===== src/rtl/solution_assembler.sv =====
// Serialises a latched nonogram solution into 16-bit messages sent as byte pairs
// (M header, N header, one message per row, STOP) with a send/transmit_done handshake.
module solution_assembler #(
    parameter int unsigned MAX_DIM = 11
) (
    input  logic                         clk,
    input  logic                         rst,
    input  logic                         valid_in,
    input  logic                         transmit_done,
    input  logic [MAX_DIM*MAX_DIM-1:0]   solution,
    input  logic [3:0]                   m,
    input  logic [3:0]                   n,
    output logic                         send,
    output logic [7:0]                   byte_out,
    output logic                         done
);

    localparam int unsigned DIM_W  = 4;
    localparam int unsigned IDX_W  = 4;
    localparam int unsigned MSG_W  = 16;
    localparam int unsigned BYTE_W = 8;

    typedef enum logic [2:0] {
        S_IDLE,
        S_LOAD,
        S_SEND_HI,
        S_WAIT_HI,
        S_SEND_LO,
        S_WAIT_LO,
        S_NEXT,
        S_DONE
    } state_t;

    state_t                state;
    state_t                next_state;

    logic [DIM_W-1:0]      m_q;
    logic [DIM_W-1:0]      n_q;
    logic [MAX_DIM-1:0]    rows_q [MAX_DIM];
    logic [IDX_W-1:0]      idx;
    logic                  td_prev;

    logic [DIM_W-1:0]      m_clamp_c;
    logic [DIM_W-1:0]      n_clamp_c;
    logic [MAX_DIM-1:0]    col_mask_c;
    logic                  td_rise_c;
    logic [MSG_W-1:0]      msg_c;
    logic [IDX_W-1:0]      msgs_end_c;

    logic                  send_d;
    logic                  done_d;
    logic [BYTE_W-1:0]     byte_d;

    // Dimension clamping and column mask applied at latch time
    assign m_clamp_c = (m > DIM_W'(MAX_DIM)) ? DIM_W'(MAX_DIM) : m;
    assign n_clamp_c = (n > DIM_W'(MAX_DIM)) ? DIM_W'(MAX_DIM) : n;

    always_comb begin
        col_mask_c = '0;
        for (int c = 0; c < int'(MAX_DIM); c++) begin
            col_mask_c[c] = (DIM_W'(c) < n_clamp_c);
        end
    end

    assign td_rise_c  = transmit_done & ~td_prev;
    // Index one past STOP: 2 headers + m rows + STOP
    assign msgs_end_c = IDX_W'(m_q) + IDX_W'(3);

    // Solution latch, only accepted while idle
    always_ff @(posedge clk or negedge rst) begin
        if (!rst) begin
            m_q <= '0;
            n_q <= '0;
            for (int r = 0; r < int'(MAX_DIM); r++) begin
                rows_q[r] <= '0;
            end
        end else if (state == S_IDLE && valid_in) begin
            m_q <= m_clamp_c;
            n_q <= n_clamp_c;
            for (int r = 0; r < int'(MAX_DIM); r++) begin
                rows_q[r] <= solution[r*MAX_DIM +: MAX_DIM] & col_mask_c;
            end
        end
    end

    // Message index advances when the low byte of a message completes
    always_ff @(posedge clk or negedge rst) begin
        if (!rst) begin
            idx <= '0;
        end else if (state == S_IDLE) begin
            idx <= '0;
        end else if (state == S_WAIT_LO && td_rise_c) begin
            idx <= idx + IDX_W'(1);
        end
    end

    always_ff @(posedge clk or negedge rst) begin
        if (!rst) begin
            td_prev <= 1'b0;
        end else begin
            td_prev <= transmit_done;
        end
    end

    // Message selected by the current index; STOP beyond the last row
    always_comb begin
        msg_c = '0;
        if (idx == IDX_W'(0)) begin
            msg_c = {3'b111, 1'b0, 8'h00, m_q};
        end else if (idx == IDX_W'(1)) begin
            msg_c = {3'b111, 1'b1, 8'h00, n_q};
        end else begin
            for (int r = 0; r < int'(MAX_DIM); r++) begin
                if (idx == IDX_W'(r + 2) && DIM_W'(r) < m_q) begin
                    msg_c = {1'b0, 4'(r + 1), rows_q[r]};
                end
            end
        end
    end

    always_ff @(posedge clk or negedge rst) begin
        if (!rst) begin
            state <= S_IDLE;
        end else begin
            state <= next_state;
        end
    end

    always_comb begin
        next_state = state;
        case (state)
            S_IDLE:    if (valid_in) next_state = S_LOAD;
            S_LOAD:    next_state = S_SEND_HI;
            S_SEND_HI: next_state = S_WAIT_HI;
            S_WAIT_HI: if (td_rise_c) next_state = S_SEND_LO;
            S_SEND_LO: next_state = S_WAIT_LO;
            S_WAIT_LO: if (td_rise_c) next_state = S_NEXT;
            S_NEXT:    next_state = (idx == msgs_end_c) ? S_DONE : S_SEND_HI;
            S_DONE:    next_state = S_IDLE;
            default:   next_state = S_IDLE;
        endcase
    end

    // Outputs are computed for the upcoming state and registered below
    always_comb begin
        send_d = 1'b0;
        done_d = 1'b0;
        byte_d = byte_out;
        case (next_state)
            S_SEND_HI: begin
                send_d = 1'b1;
                byte_d = msg_c[15:8];
            end
            S_SEND_LO: begin
                send_d = 1'b1;
                byte_d = msg_c[7:0];
            end
            S_DONE: done_d = 1'b1;
            default: ;
        endcase
    end

    always_ff @(posedge clk or negedge rst) begin
        if (!rst) begin
            send     <= 1'b0;
            done     <= 1'b0;
            byte_out <= '0;
        end else begin
            send     <= send_d;
            done     <= done_d;
            byte_out <= byte_d;
        end
    end

endmodule


===== config.mk =====
export PLATFORM = ihp-sg13g2
export DESIGN_NAME = solution_assembler
export DESIGN_NICKNAME = d
export VERILOG_FILES = /design/src/rtl/solution_assembler.sv
export SDC_FILE = /design/constraint.sdc
export NUM_CORES = 1
export LEC_CHECK = 0
export BUFFER_PORTS_ARGS = -buffer_cell sg13g2_buf_2
export CAP_MARGIN = 20
export CORE_MARGIN = 20
export CORE_UTILIZATION = 56
export DETAILED_ROUTE_END_ITERATION = 16
export PLACE_DENSITY_LB_ADDON = 0.1
export SYNTH_ARGS = -nofsm -noshare
export SYNTH_HDL_FRONTEND = slang
export SYNTH_SLANG_ARGS = --single-unit

===== constraint.sdc =====
create_clock -name clk -period 1.45 [get_ports clk]
set_input_delay 0.145 -clock clk [delete_from_list [all_inputs] [get_ports clk]]
set_output_delay 0.145 -clock clk [all_outputs]
set_load 0.005 [all_outputs]

==> results of run 1 <==
[flip-flops by register name (all words and copies together) (netlist names)]
register,flops
byte_out,8
state,3
done,1
send,1
rows_q,121
m_q,4
td_prev,1
n_q,4
idx,4
[layer usage]
layer	track usage, %	part of all wire, %	vias up
Metal1	-	-	3499
Metal2	35.6	52	3508
Metal3	18.1	39	407
Metal4	0.581	7.9	10
Metal5	0	0.26	-
[how the worst max path moves through the flow]
stage / endpoint / start / cells after the start
2_1_floorplan: byte_out[3] / m_q[0] / 9
3_3_place_gp: byte_out[4] / m_q[3] / 8
3_5_place_dp: byte_out[4] / m_q[3] / 8
4_1_cts: byte_out[2] / m_q[3] / 9
5_1_grt: byte_out[3] / m_q[0] / 8
6_report: byte_out[1] / idx[3] / 9
[cell usage in the layout, fill, tap and decap left out, types with 4 or more instances in the layout]
| cell type | synthesis | layout |
|---|---|---|
| buf_16 | 1 | 16 |
| a22oi_1 | 157 | 157 |
| buf_8 | 3 | 37 |
| mux2_1 | 8 | 8 |
| nand4_1 | 4 | 4 |
| buf_1 | 16 | 92 |
| o21ai_1 | 37 | 37 |
| dfrbpq_2 | 0 | 5 |
| nand2_1 | 20 | 19 |
| xnor2_1 | 4 | 4 |
| dfrbpq_1 | 147 | 142 |
| a221oi_1 | 6 | 6 |
| nor2b_2 | 3 | 4 |
| and4_1 | 9 | 8 |
| nor2_1 | 28 | 26 |
| buf_2 | 31 | 177 |
| nand2b_1 | 8 | 7 |
| inv_1 | 129 | 142 |
| a21oi_1 | 25 | 24 |
| nand3_1 | 31 | 31 |
| nor4_1 | 4 | 4 |
| and2_1 | 14 | 14 |
| dlygate4sd3_1 | 0 | 133 |
| nor3_2 | 7 | 8 |
| nor3_1 | 9 | 8 |
| buf_4 | 10 | 4 |
[critical path, stage by stage (launching register included)]
cell and delay, ps:
dfrbpq_1 190, buf_2 120, nand2b_2 170, or3_1 160
a21oi_2 90, buf_1 150, a22oi_1 100, and4_1 130
a22oi_1 90, mux2_1 100
[kinds of logic after synthesis]
logic type	after synthesis	share of synthesized area, %
simple gates	154	11.8
xor+xnor	5	0.571
compound gates	230	19.0
mux	8	1.14
flops	147	56.7
buf+inv	191	10.8
[per-stage QoR]
| step | hold slack (ps) | TNS [ps] |
|---|---|---|
| 2_1_floorplan | 177 | 0 |
| 3_5_place_dp | 242 | -116 |
| 4_1_cts | 1.88 | 0 |
| 3_3_place_gp | 241 | -71.2 |
| 6_report | 23.7 | 0 |
| 5_1_grt | 3.41 | -39.7 |
[timing repair]
action / 4_1_cts / 5_1_grt
pin swaps: 1 / 7
hold buffers: 133 / 0
cloned: 0 / 0
setup endpoints to repair: 5 / 93
setup buffers: 2 / 4
resized for setup: 4 / 34
hold endpoints to repair: 130 / 0
[power by group through the flow]
stage	Sequential [mW]	Clock [mW]	Combinational [mW]
final	8.61	4.79	2.96
after global routing	8.72	4.98	3.27
after CTS	8.57	4.78	2.77
after detailed placement	8.61	0	2.53
after global placement	8.58	0	2.42
after floorplan	8.25	0	1.91
[area by class of cell]
type,instances,area share (%)
clock buffer,49,8.23
clock inverter,13,0.387
inverter,130,3.88
multi-input combinational,397,22.8
sequential,147,39.5
timing repair buffer,410,25.2
==> metrics, run 1 <==
Hold EP=n_q[0]; remaining routing DRC violations=0; FILL cells=about 760; cell-internal power=12.6 mW; Tmin final=between 1000 and 1500 ps; Setup crit start kind=register; maximum clock rate=between 0.7 and 0.8 GHz; Max VDD drop=16.7 mV; synthesized cell area=between 10,000 and 15,000 um^2; top cells by area, synth=dfrbpq_1 (57%), a22oi_1 (13%), inv_1 (5.5%); Core Region=between 20,000 and 25,000 um^2; worst-skew pair later-pin latency=about 370 ps; Sequential Area=between 7000 and 8000 um^2; Metal4 Routed Length=~2.8 mm; CTS Buf Count=49; Setup crit end kind=register; post-synth top area share=56.7%; Slew @ Worst Pin=323 ps; worst min path class=input pin to register; most common cell in the netlist=a22oi_1; DP Worst Slack=-35.6 ps; IO Pins=about 140; Synth cell types=36; setup slack, reg-to-reg=about 22 ps; slack of the critical path=22.5 ps; Synth Instances=735; area leader, netlist=dfrbpq_1; gr usage total=13.0%; R2R cell count=9; Fin. Hold Viols=0; pin count of the biggest net entering global routing=17; P_leak=around 430 nW; Critical Path AT=1680 ps; vias per cell=roughly 6.5; CTS Root Cell=buf_8; Die Wd=approximately 190 um; total congestion overflow=0; failing checks=max-fanout violations; DP HPWL=about 24 mm; final core occ=~82%; most frequent cells after synthesis=a22oi_1 (157), dfrbpq_1 (147), inv_1 (129); max_cap viols=0; Pre-antenna DRT Iters=5; yosys warns=1; CTS tree=done; share of cells above drive strength 1=a little under a quarter; height of the die=approximately 190 um; cell count of the worst hold path=3; die area=about 36,000 um^2; max-fanout violation count=1; switching power=3.81 mW; post-route insts no fill=about 1,100; Placed Instance Area=14,400 um^2; worst reg2reg path endpoint=byte_out[1]; Syn Nets=between 800 and 900; DR WL Metal3=14.0 mm; first-pass GRT wire length=53.0 mm; H-tree levels=5; Post-Layout Inst Area=approximately 18,000 um^2; FF+latch count, synth=approximately 150; Rel. slew slack=between 80% and 90%; CTS max path bufs=3; max-slew violations=0; detailed router's first-iteration violation count=about 800; worst-path maximum fanout=7; Fin Clk Skew=roughly 6.2 ps; Cell Pwr Density=between 800 and 900 nW/um^2; starting density of the core=between 50% and 60%; status=finished with violations; Area Overhead vs Synth=43.8%; via count=7,424; sequential-to-total area share from yosys stat=a little under three fifths; fin crit share=between 90% and 100%; Avg Cell Area, Syn=17.3 um^2; Reg2Reg Launch Point=idx[3]; vias in the first global route=between 7,000 and 8,000; Setup Viol. Count Final=0; ANT cells=0; WL/cell=between 30 and 40 um; Worst-path clk slew=~30 ps; antenna viol nets, final=0; gpl congestion=around 0.56; n_taps=0; Setup CP Type=register to register; Final #Nets=1,268; clk sinks=about 150; row count=39; initial antenna violation count=0; area of the multi-input gates=~4200 um^2; Seq pwr share=52.6%; Metal2 Wirelength=around 19 mm; Clk pwr share=29.3%; switching share of power=23.3%; Top FF cell, synth=dfrbpq_1; Hold Path Origin=n[0]; combinational share of power=a little under a fifth; dpl cells=between 900 and 1,000; WP data required=around 1700 ps; overall power=16.4 mW; total wire length=35.6 mm; IO buf count=142
Power figures use the tool's default switching activity.
==> inputs of run 2 (changes only) <==
CORE_UTILIZATION = 50   (was 56)
clock period = 1.3 ns   (was 1.45 ns; I/O delays follow)
==> run 2 against run 1 <==
Effect of this change:
- worst setup slack worse by 75 ps
- the run ends with max-fanout violations, negative setup slack unresolved
- clock skew up 1.8 ps
- hold slack better by 1.2 ps
- largest power group unchanged
- largest cell class unchanged
- critical path depth unchanged
==> metrics, run 2 (same netlist as run 1, synthesis figures left out) <==
max-slew violations=0; Top Registers=rows_q (121), byte_out (8); antenna viol nets, final=0; Setup crit start kind=register; Critical Path AT=around 1600 ps; Worst-path clk slew=approximately 30 ps; Max VDD drop=20.0 mV; Core Region=24,600 um^2; Reg2Reg Launch Point=idx[0]; R2R cell count=9; CTS max path bufs=3; status=finished with violations; Final #Nets=roughly 1,300; commonest non-fill, non-tap cell in the layout=buf_2; Slew @ Worst Pin=approximately 280 ps; final core occ=roughly 76%; max-fanout violation count=1; Largest Register=rows_q; dpl cells=approximately 960; WL/cell=around 30 um; worst reg2reg path endpoint=byte_out[4]; CTS Root Cell=buf_8; Placed Instance Area=14,600 um^2; Fin Clk Skew=slightly above 8 ps; Hold Slack=~25 ps; Post-Layout Inst Area=18,800 um^2; fin crit share=104%; Die Wd=approximately 200 um; WP data required=1550 ps; clk sinks=between 100 and 150; row count=roughly 40; via count=around 7,500; setup slack, reg-to-reg=-50 ps; Pre-antenna DRT Iters=5; Largest register FFs=between 100 and 150; Setup crit end kind=register; first-pass GRT wire length=between 50 and 60 mm; gr usage total=a little under an eighth; failing checks=max-fanout violations, negative setup slack; worst min path class=input pin to asynchronous set/reset pin; TNS Setup=-314 ps; vias in the first global route=around 7,300; Cell Pwr Density=roughly 990 nW/um^2; total congestion overflow=0; CTS tree=done; DP Worst Slack=-135 ps; Rel. slew slack=between 80% and 90%; share of cells above drive strength 1=around a quarter; Area Overhead vs Synth=47.6%; remaining routing DRC violations=0; gpl congestion=0.541; height of the die=roughly 200 um; most frequent cells in the layout=buf_2 (171), a22oi_1 (157), inv_1 (142); Tmin final=between 1000 and 1500 ps; worst-skew pair later-pin latency=370 ps; slack of the critical path=-52.8 ps; Setup CP Type=register to register; post-route insts no fill=about 1,200; worst-path maximum fanout=7; RSZ-0062 raised after global routing=true; starting density of the core=between 50% and 60%; pin count of the biggest net entering global routing=17; P_leak=between 500 and 600 nW; DP HPWL=~25 mm; die area=between 30,000 and 40,000 um^2; initial antenna violation count=0; n_taps=0; CTS Buf Count=49; ANT cells=0; vias per cell=6.40; max_cap viols=0; H-tree levels=5; IO buf count=around 140; total wire length=~36 mm; Fin. Hold Viols=0; Setup Viol. Count Final=9; IO Pins=between 100 and 150; maximum clock rate=0.739 GHz; overall power=18.5 mW; detailed router's first-iteration violation count=570
==> run 2: repair_timing <==
item	4_1_cts	5_1_grt
resized for setup	23	34
hold buffers	131	0
endpoints found under the hold margin	128	0
pin swaps	13	18
endpoints found under the setup margin	42	98
setup buffers	6	16
==> run 2: worst max-delay path: stages, from the launching register on <==
cell and delay, ps:
dfrbpq_2 230, buf_8 100, nor2b_2 80, nand3_1 120
nor3_2 180, buf_2 150, a22oi_1 90, and2_1 90
a22oi_1 90, mux2_1 110
==> run 2: metal layers <==
| layer | part of all wire [%] | GRT usage [%] | wire length (um) | up-vias |
|---|---|---|---|---|
| Metal1 | - | - | - | 3553 |
| Metal2 | 53 | 32.1 | 19200 | 3547 |
| Metal3 | 40 | 16.9 | 14600 | 382 |
| Metal4 | 6.5 | 0.315 | 2340 | 10 |
| Metal5 | 0.12 | 0 | 43 | - |
==> run 2: cell type report <==
type	instances	area (um^2)
timing repair buffer	434	5020
inverter	130	709
sequential	147	7220
multi-input combinational	397	4230
clock inverter	13	70.8
clock buffer	49	1500
fill	963	5870
==> run 2: where the power goes <==
part | switching, mW | internal (mW) | total (mW)
clock network | 1.67 | 3.68 | 5.34
logic | 1.76 | 1.79 | 3.54
registers | 0.875 | 8.75 | 9.63
==> run 2: worst max-delay path by stage <==
stage	start	to	slack, ps	cells past startpoint
final	idx[0]	byte_out[4]	-50	9
after detailed placement	m_q[3]	byte_out[2]	-130	8
after CTS	m_q[1]	byte_out[3]	-10	7
after global routing	idx[0]	byte_out[4]	-120	9
after global placement	m_q[3]	byte_out[2]	-100	8
after floorplan	m_q[0]	byte_out[3]	60	9
==> inputs of run 3 (changes only) <==
CORE_UTILIZATION = 60   (was 50)
clock period = 1.6 ns   (was 1.3 ns; I/O delays follow)
==> run 3 against run 2 <==
Effect of this change:
- the run ends with max-fanout violations unresolved
- wire length up 7.8%
- count of clock-buffer cells in the layout is the same
- largest cell class unchanged
- flip-flop and latch count unchanged
- worst setup slack improved by 70 ps
- cell area decreased by 4.6%
- via count up 3.2%
- die area shrank 13%
==> metrics, run 3 (same netlist as run 1, synthesis figures left out) <==
height of the die=between 150 and 200 um; fin crit share=98.9%; die area=between 30,000 and 40,000 um^2; vias in the first global route=7,434; Rel. slew slack=between 80% and 90%; Largest Register=rows_q; cell count of the worst hold path=3; stages on the worst setup path=8; CTS max path bufs=3; Setup CP Type=register to register; CTS Root Cell=buf_8; DP Worst Slack=-48.8 ps; crit-path max cell delay=260 ps; starting density of the core=~63%; Setup crit end kind=register; n_taps=0; Cell Pwr Density=between 800 and 900 nW/um^2; H-tree levels=5; WP buf/inv=2; max-slew violations=0; IO Pins=approximately 140; Crit path max-delay family=simple AND/OR/NAND/NOR gates; DP HPWL=23.8 mm; R2R cell count=8; Fin. Hold Viols=0; gpl congestion=0.563; Setup Viol. Count Final=0; switching share of power=24.5%; Top Registers=rows_q (121), byte_out (8); Sequential Area=between 7000 and 8000 um^2; WP data required=between 1500 and 2000 ps; Worst-path clk slew=around 30 ps; FILL cells=roughly 580; slowest CP cell=dfrbpq_1; max_cap viols=0; CTS Buf Count=a little under 50; initial antenna violation count=0; total congestion overflow=0; total wire length=between 30 and 40 mm; max-fanout violation count=1; detailed router's first-iteration violation count=about 800; worst-path maximum fanout=7; share of cells above drive strength 1=21.4%; IO buf count=around 140; RSZ-0062 raised after global routing=true; Area Overhead vs Synth=40.9%; Tmin final=~1600 ps; commonest non-fill, non-tap cell in the layout=buf_2; CTS tree=done; critical path cell sequence=buf_1 > nand2b_1 > nor2_1 > buf_2 > a22oi_1 > and4_1 > a22oi_1 > mux2_1; vias per cell=6.91; Max VDD drop=~16 mV; via count=between 7,000 and 8,000; remaining routing DRC violations=0; status=finished with violations; Top cell by count, worst path=a22oi_1; Pre-antenna DRT Iters=5; combinational share of power=a little under a fifth; worst-skew pair later-pin latency=about 370 ps; worst min path class=input pin to register; slack of the critical path=17.7 ps; gr usage total=14.6%; Final #Nets=1,241; ANT cells=0; Seq pwr share=~52%; Core Region=20,300 um^2; first-pass GRT wire length=roughly 56 mm; Setup crit start kind=register; most frequent cells in the layout=buf_2 (162), a22oi_1 (157), dfrbpq_1 (147); maximum clock rate=~0.63 GHz; Slew @ Worst Pin=344 ps; area of the multi-input gates=about 4200 um^2; Die Wd=186 um; switching power=about 3.7 mW; Largest register FFs=about 120; Critical Path AT=between 1500 and 2000 ps; pin count of the biggest net entering global routing=17; cell-internal power=approximately 11 mW; antenna viol nets, final=0; clk sinks=between 100 and 150; P_leak=between 300 and 400 nW; failing checks=max-fanout violations; Fin Clk Skew=~11 ps; Hold Slack=13.5 ps; WL/cell=34.8 um; row count=37; Clk pwr share=around 30%
[run 3: worst reg2reg max path, stage delays in order (launching register included)]
cell      delay, ps
dfrbpq_1        260
buf_1           210
nand2b_1        180
nor2_1          230
buf_2           190
a22oi_1          90
and4_1          100
a22oi_1          90
mux2_1          110
[run 3: layout make-up]
type                            instances  share of cell area [%]
Clock inverter                         13                   0.395
Sequential cell                       147                    40.2
Clock buffer                           49                    8.40
Timing Repair Buffer                  383                    23.6
Multi-Input combinational cell        397                    23.4
Inverter                              130                    3.96
[run 3: metrics by stage]
step / instance area, um^2 / utilization, % / std cells / setup TNS (ps) / power [mW]
after floorplan: 12700 / - / 735 / 0 / 9.21
after global placement: 14200 / 70.1 / 929 / 0 / 9.95
after detailed placement: 14200 / 70.2 / 931 / -723 / 10.1
after CTS: 17800 / 87.6 / 1114 / 0 / 14.6
after global routing: 17900 / 88.3 / 1119 / -121 / 15.4
final: 17900 / 88.3 / 1119 / 0 / 15.0
[run 3: metal layers]
layer   vias up  global-route usage (%)  wire length (um)
Metal5        -                       0               167
Metal4       23                    1.99              4250
Metal3      596                    19.8             15000
Metal2     3660                    39.3             19600
Metal1     3451                       -                 -
[run 3: repair_timing]
item | CTS | global route
setup endpoints to repair | 23 | 56
hold endpoints to repair | 120 | 1
pin swaps | 0 | 1
gates resized for setup | 0 | 18
hold buffers | 120 | 1
setup buffers | 1 | 5
[run 3: final timing paths]
path | slack, ps | from | endpoint
min in group asynchronous | 30 | rst | rows_q[11]
hold / removal | 10 | solution[50] | rows_q[72]
hold reg to reg | 290 | n_q[1] | n_q[1]
setup / recovery | 20 | idx[0] | byte_out[2]
max in group asynchronous | 910 | rst | rows_q[70]
setup reg to reg | 20 | idx[0] | byte_out[2]
[run 3: power groups by stage]
stage          Sequential, mW  Combinational, mW  Clock [mW]
2_1_floorplan            7.48               1.73           0
3_3_place_gp             7.77               2.17           0
3_5_place_dp             7.79               2.29           0
4_1_cts                  7.76               2.51        4.30
5_1_grt                  7.92               2.98        4.54
6_report                 7.83               2.76        4.40
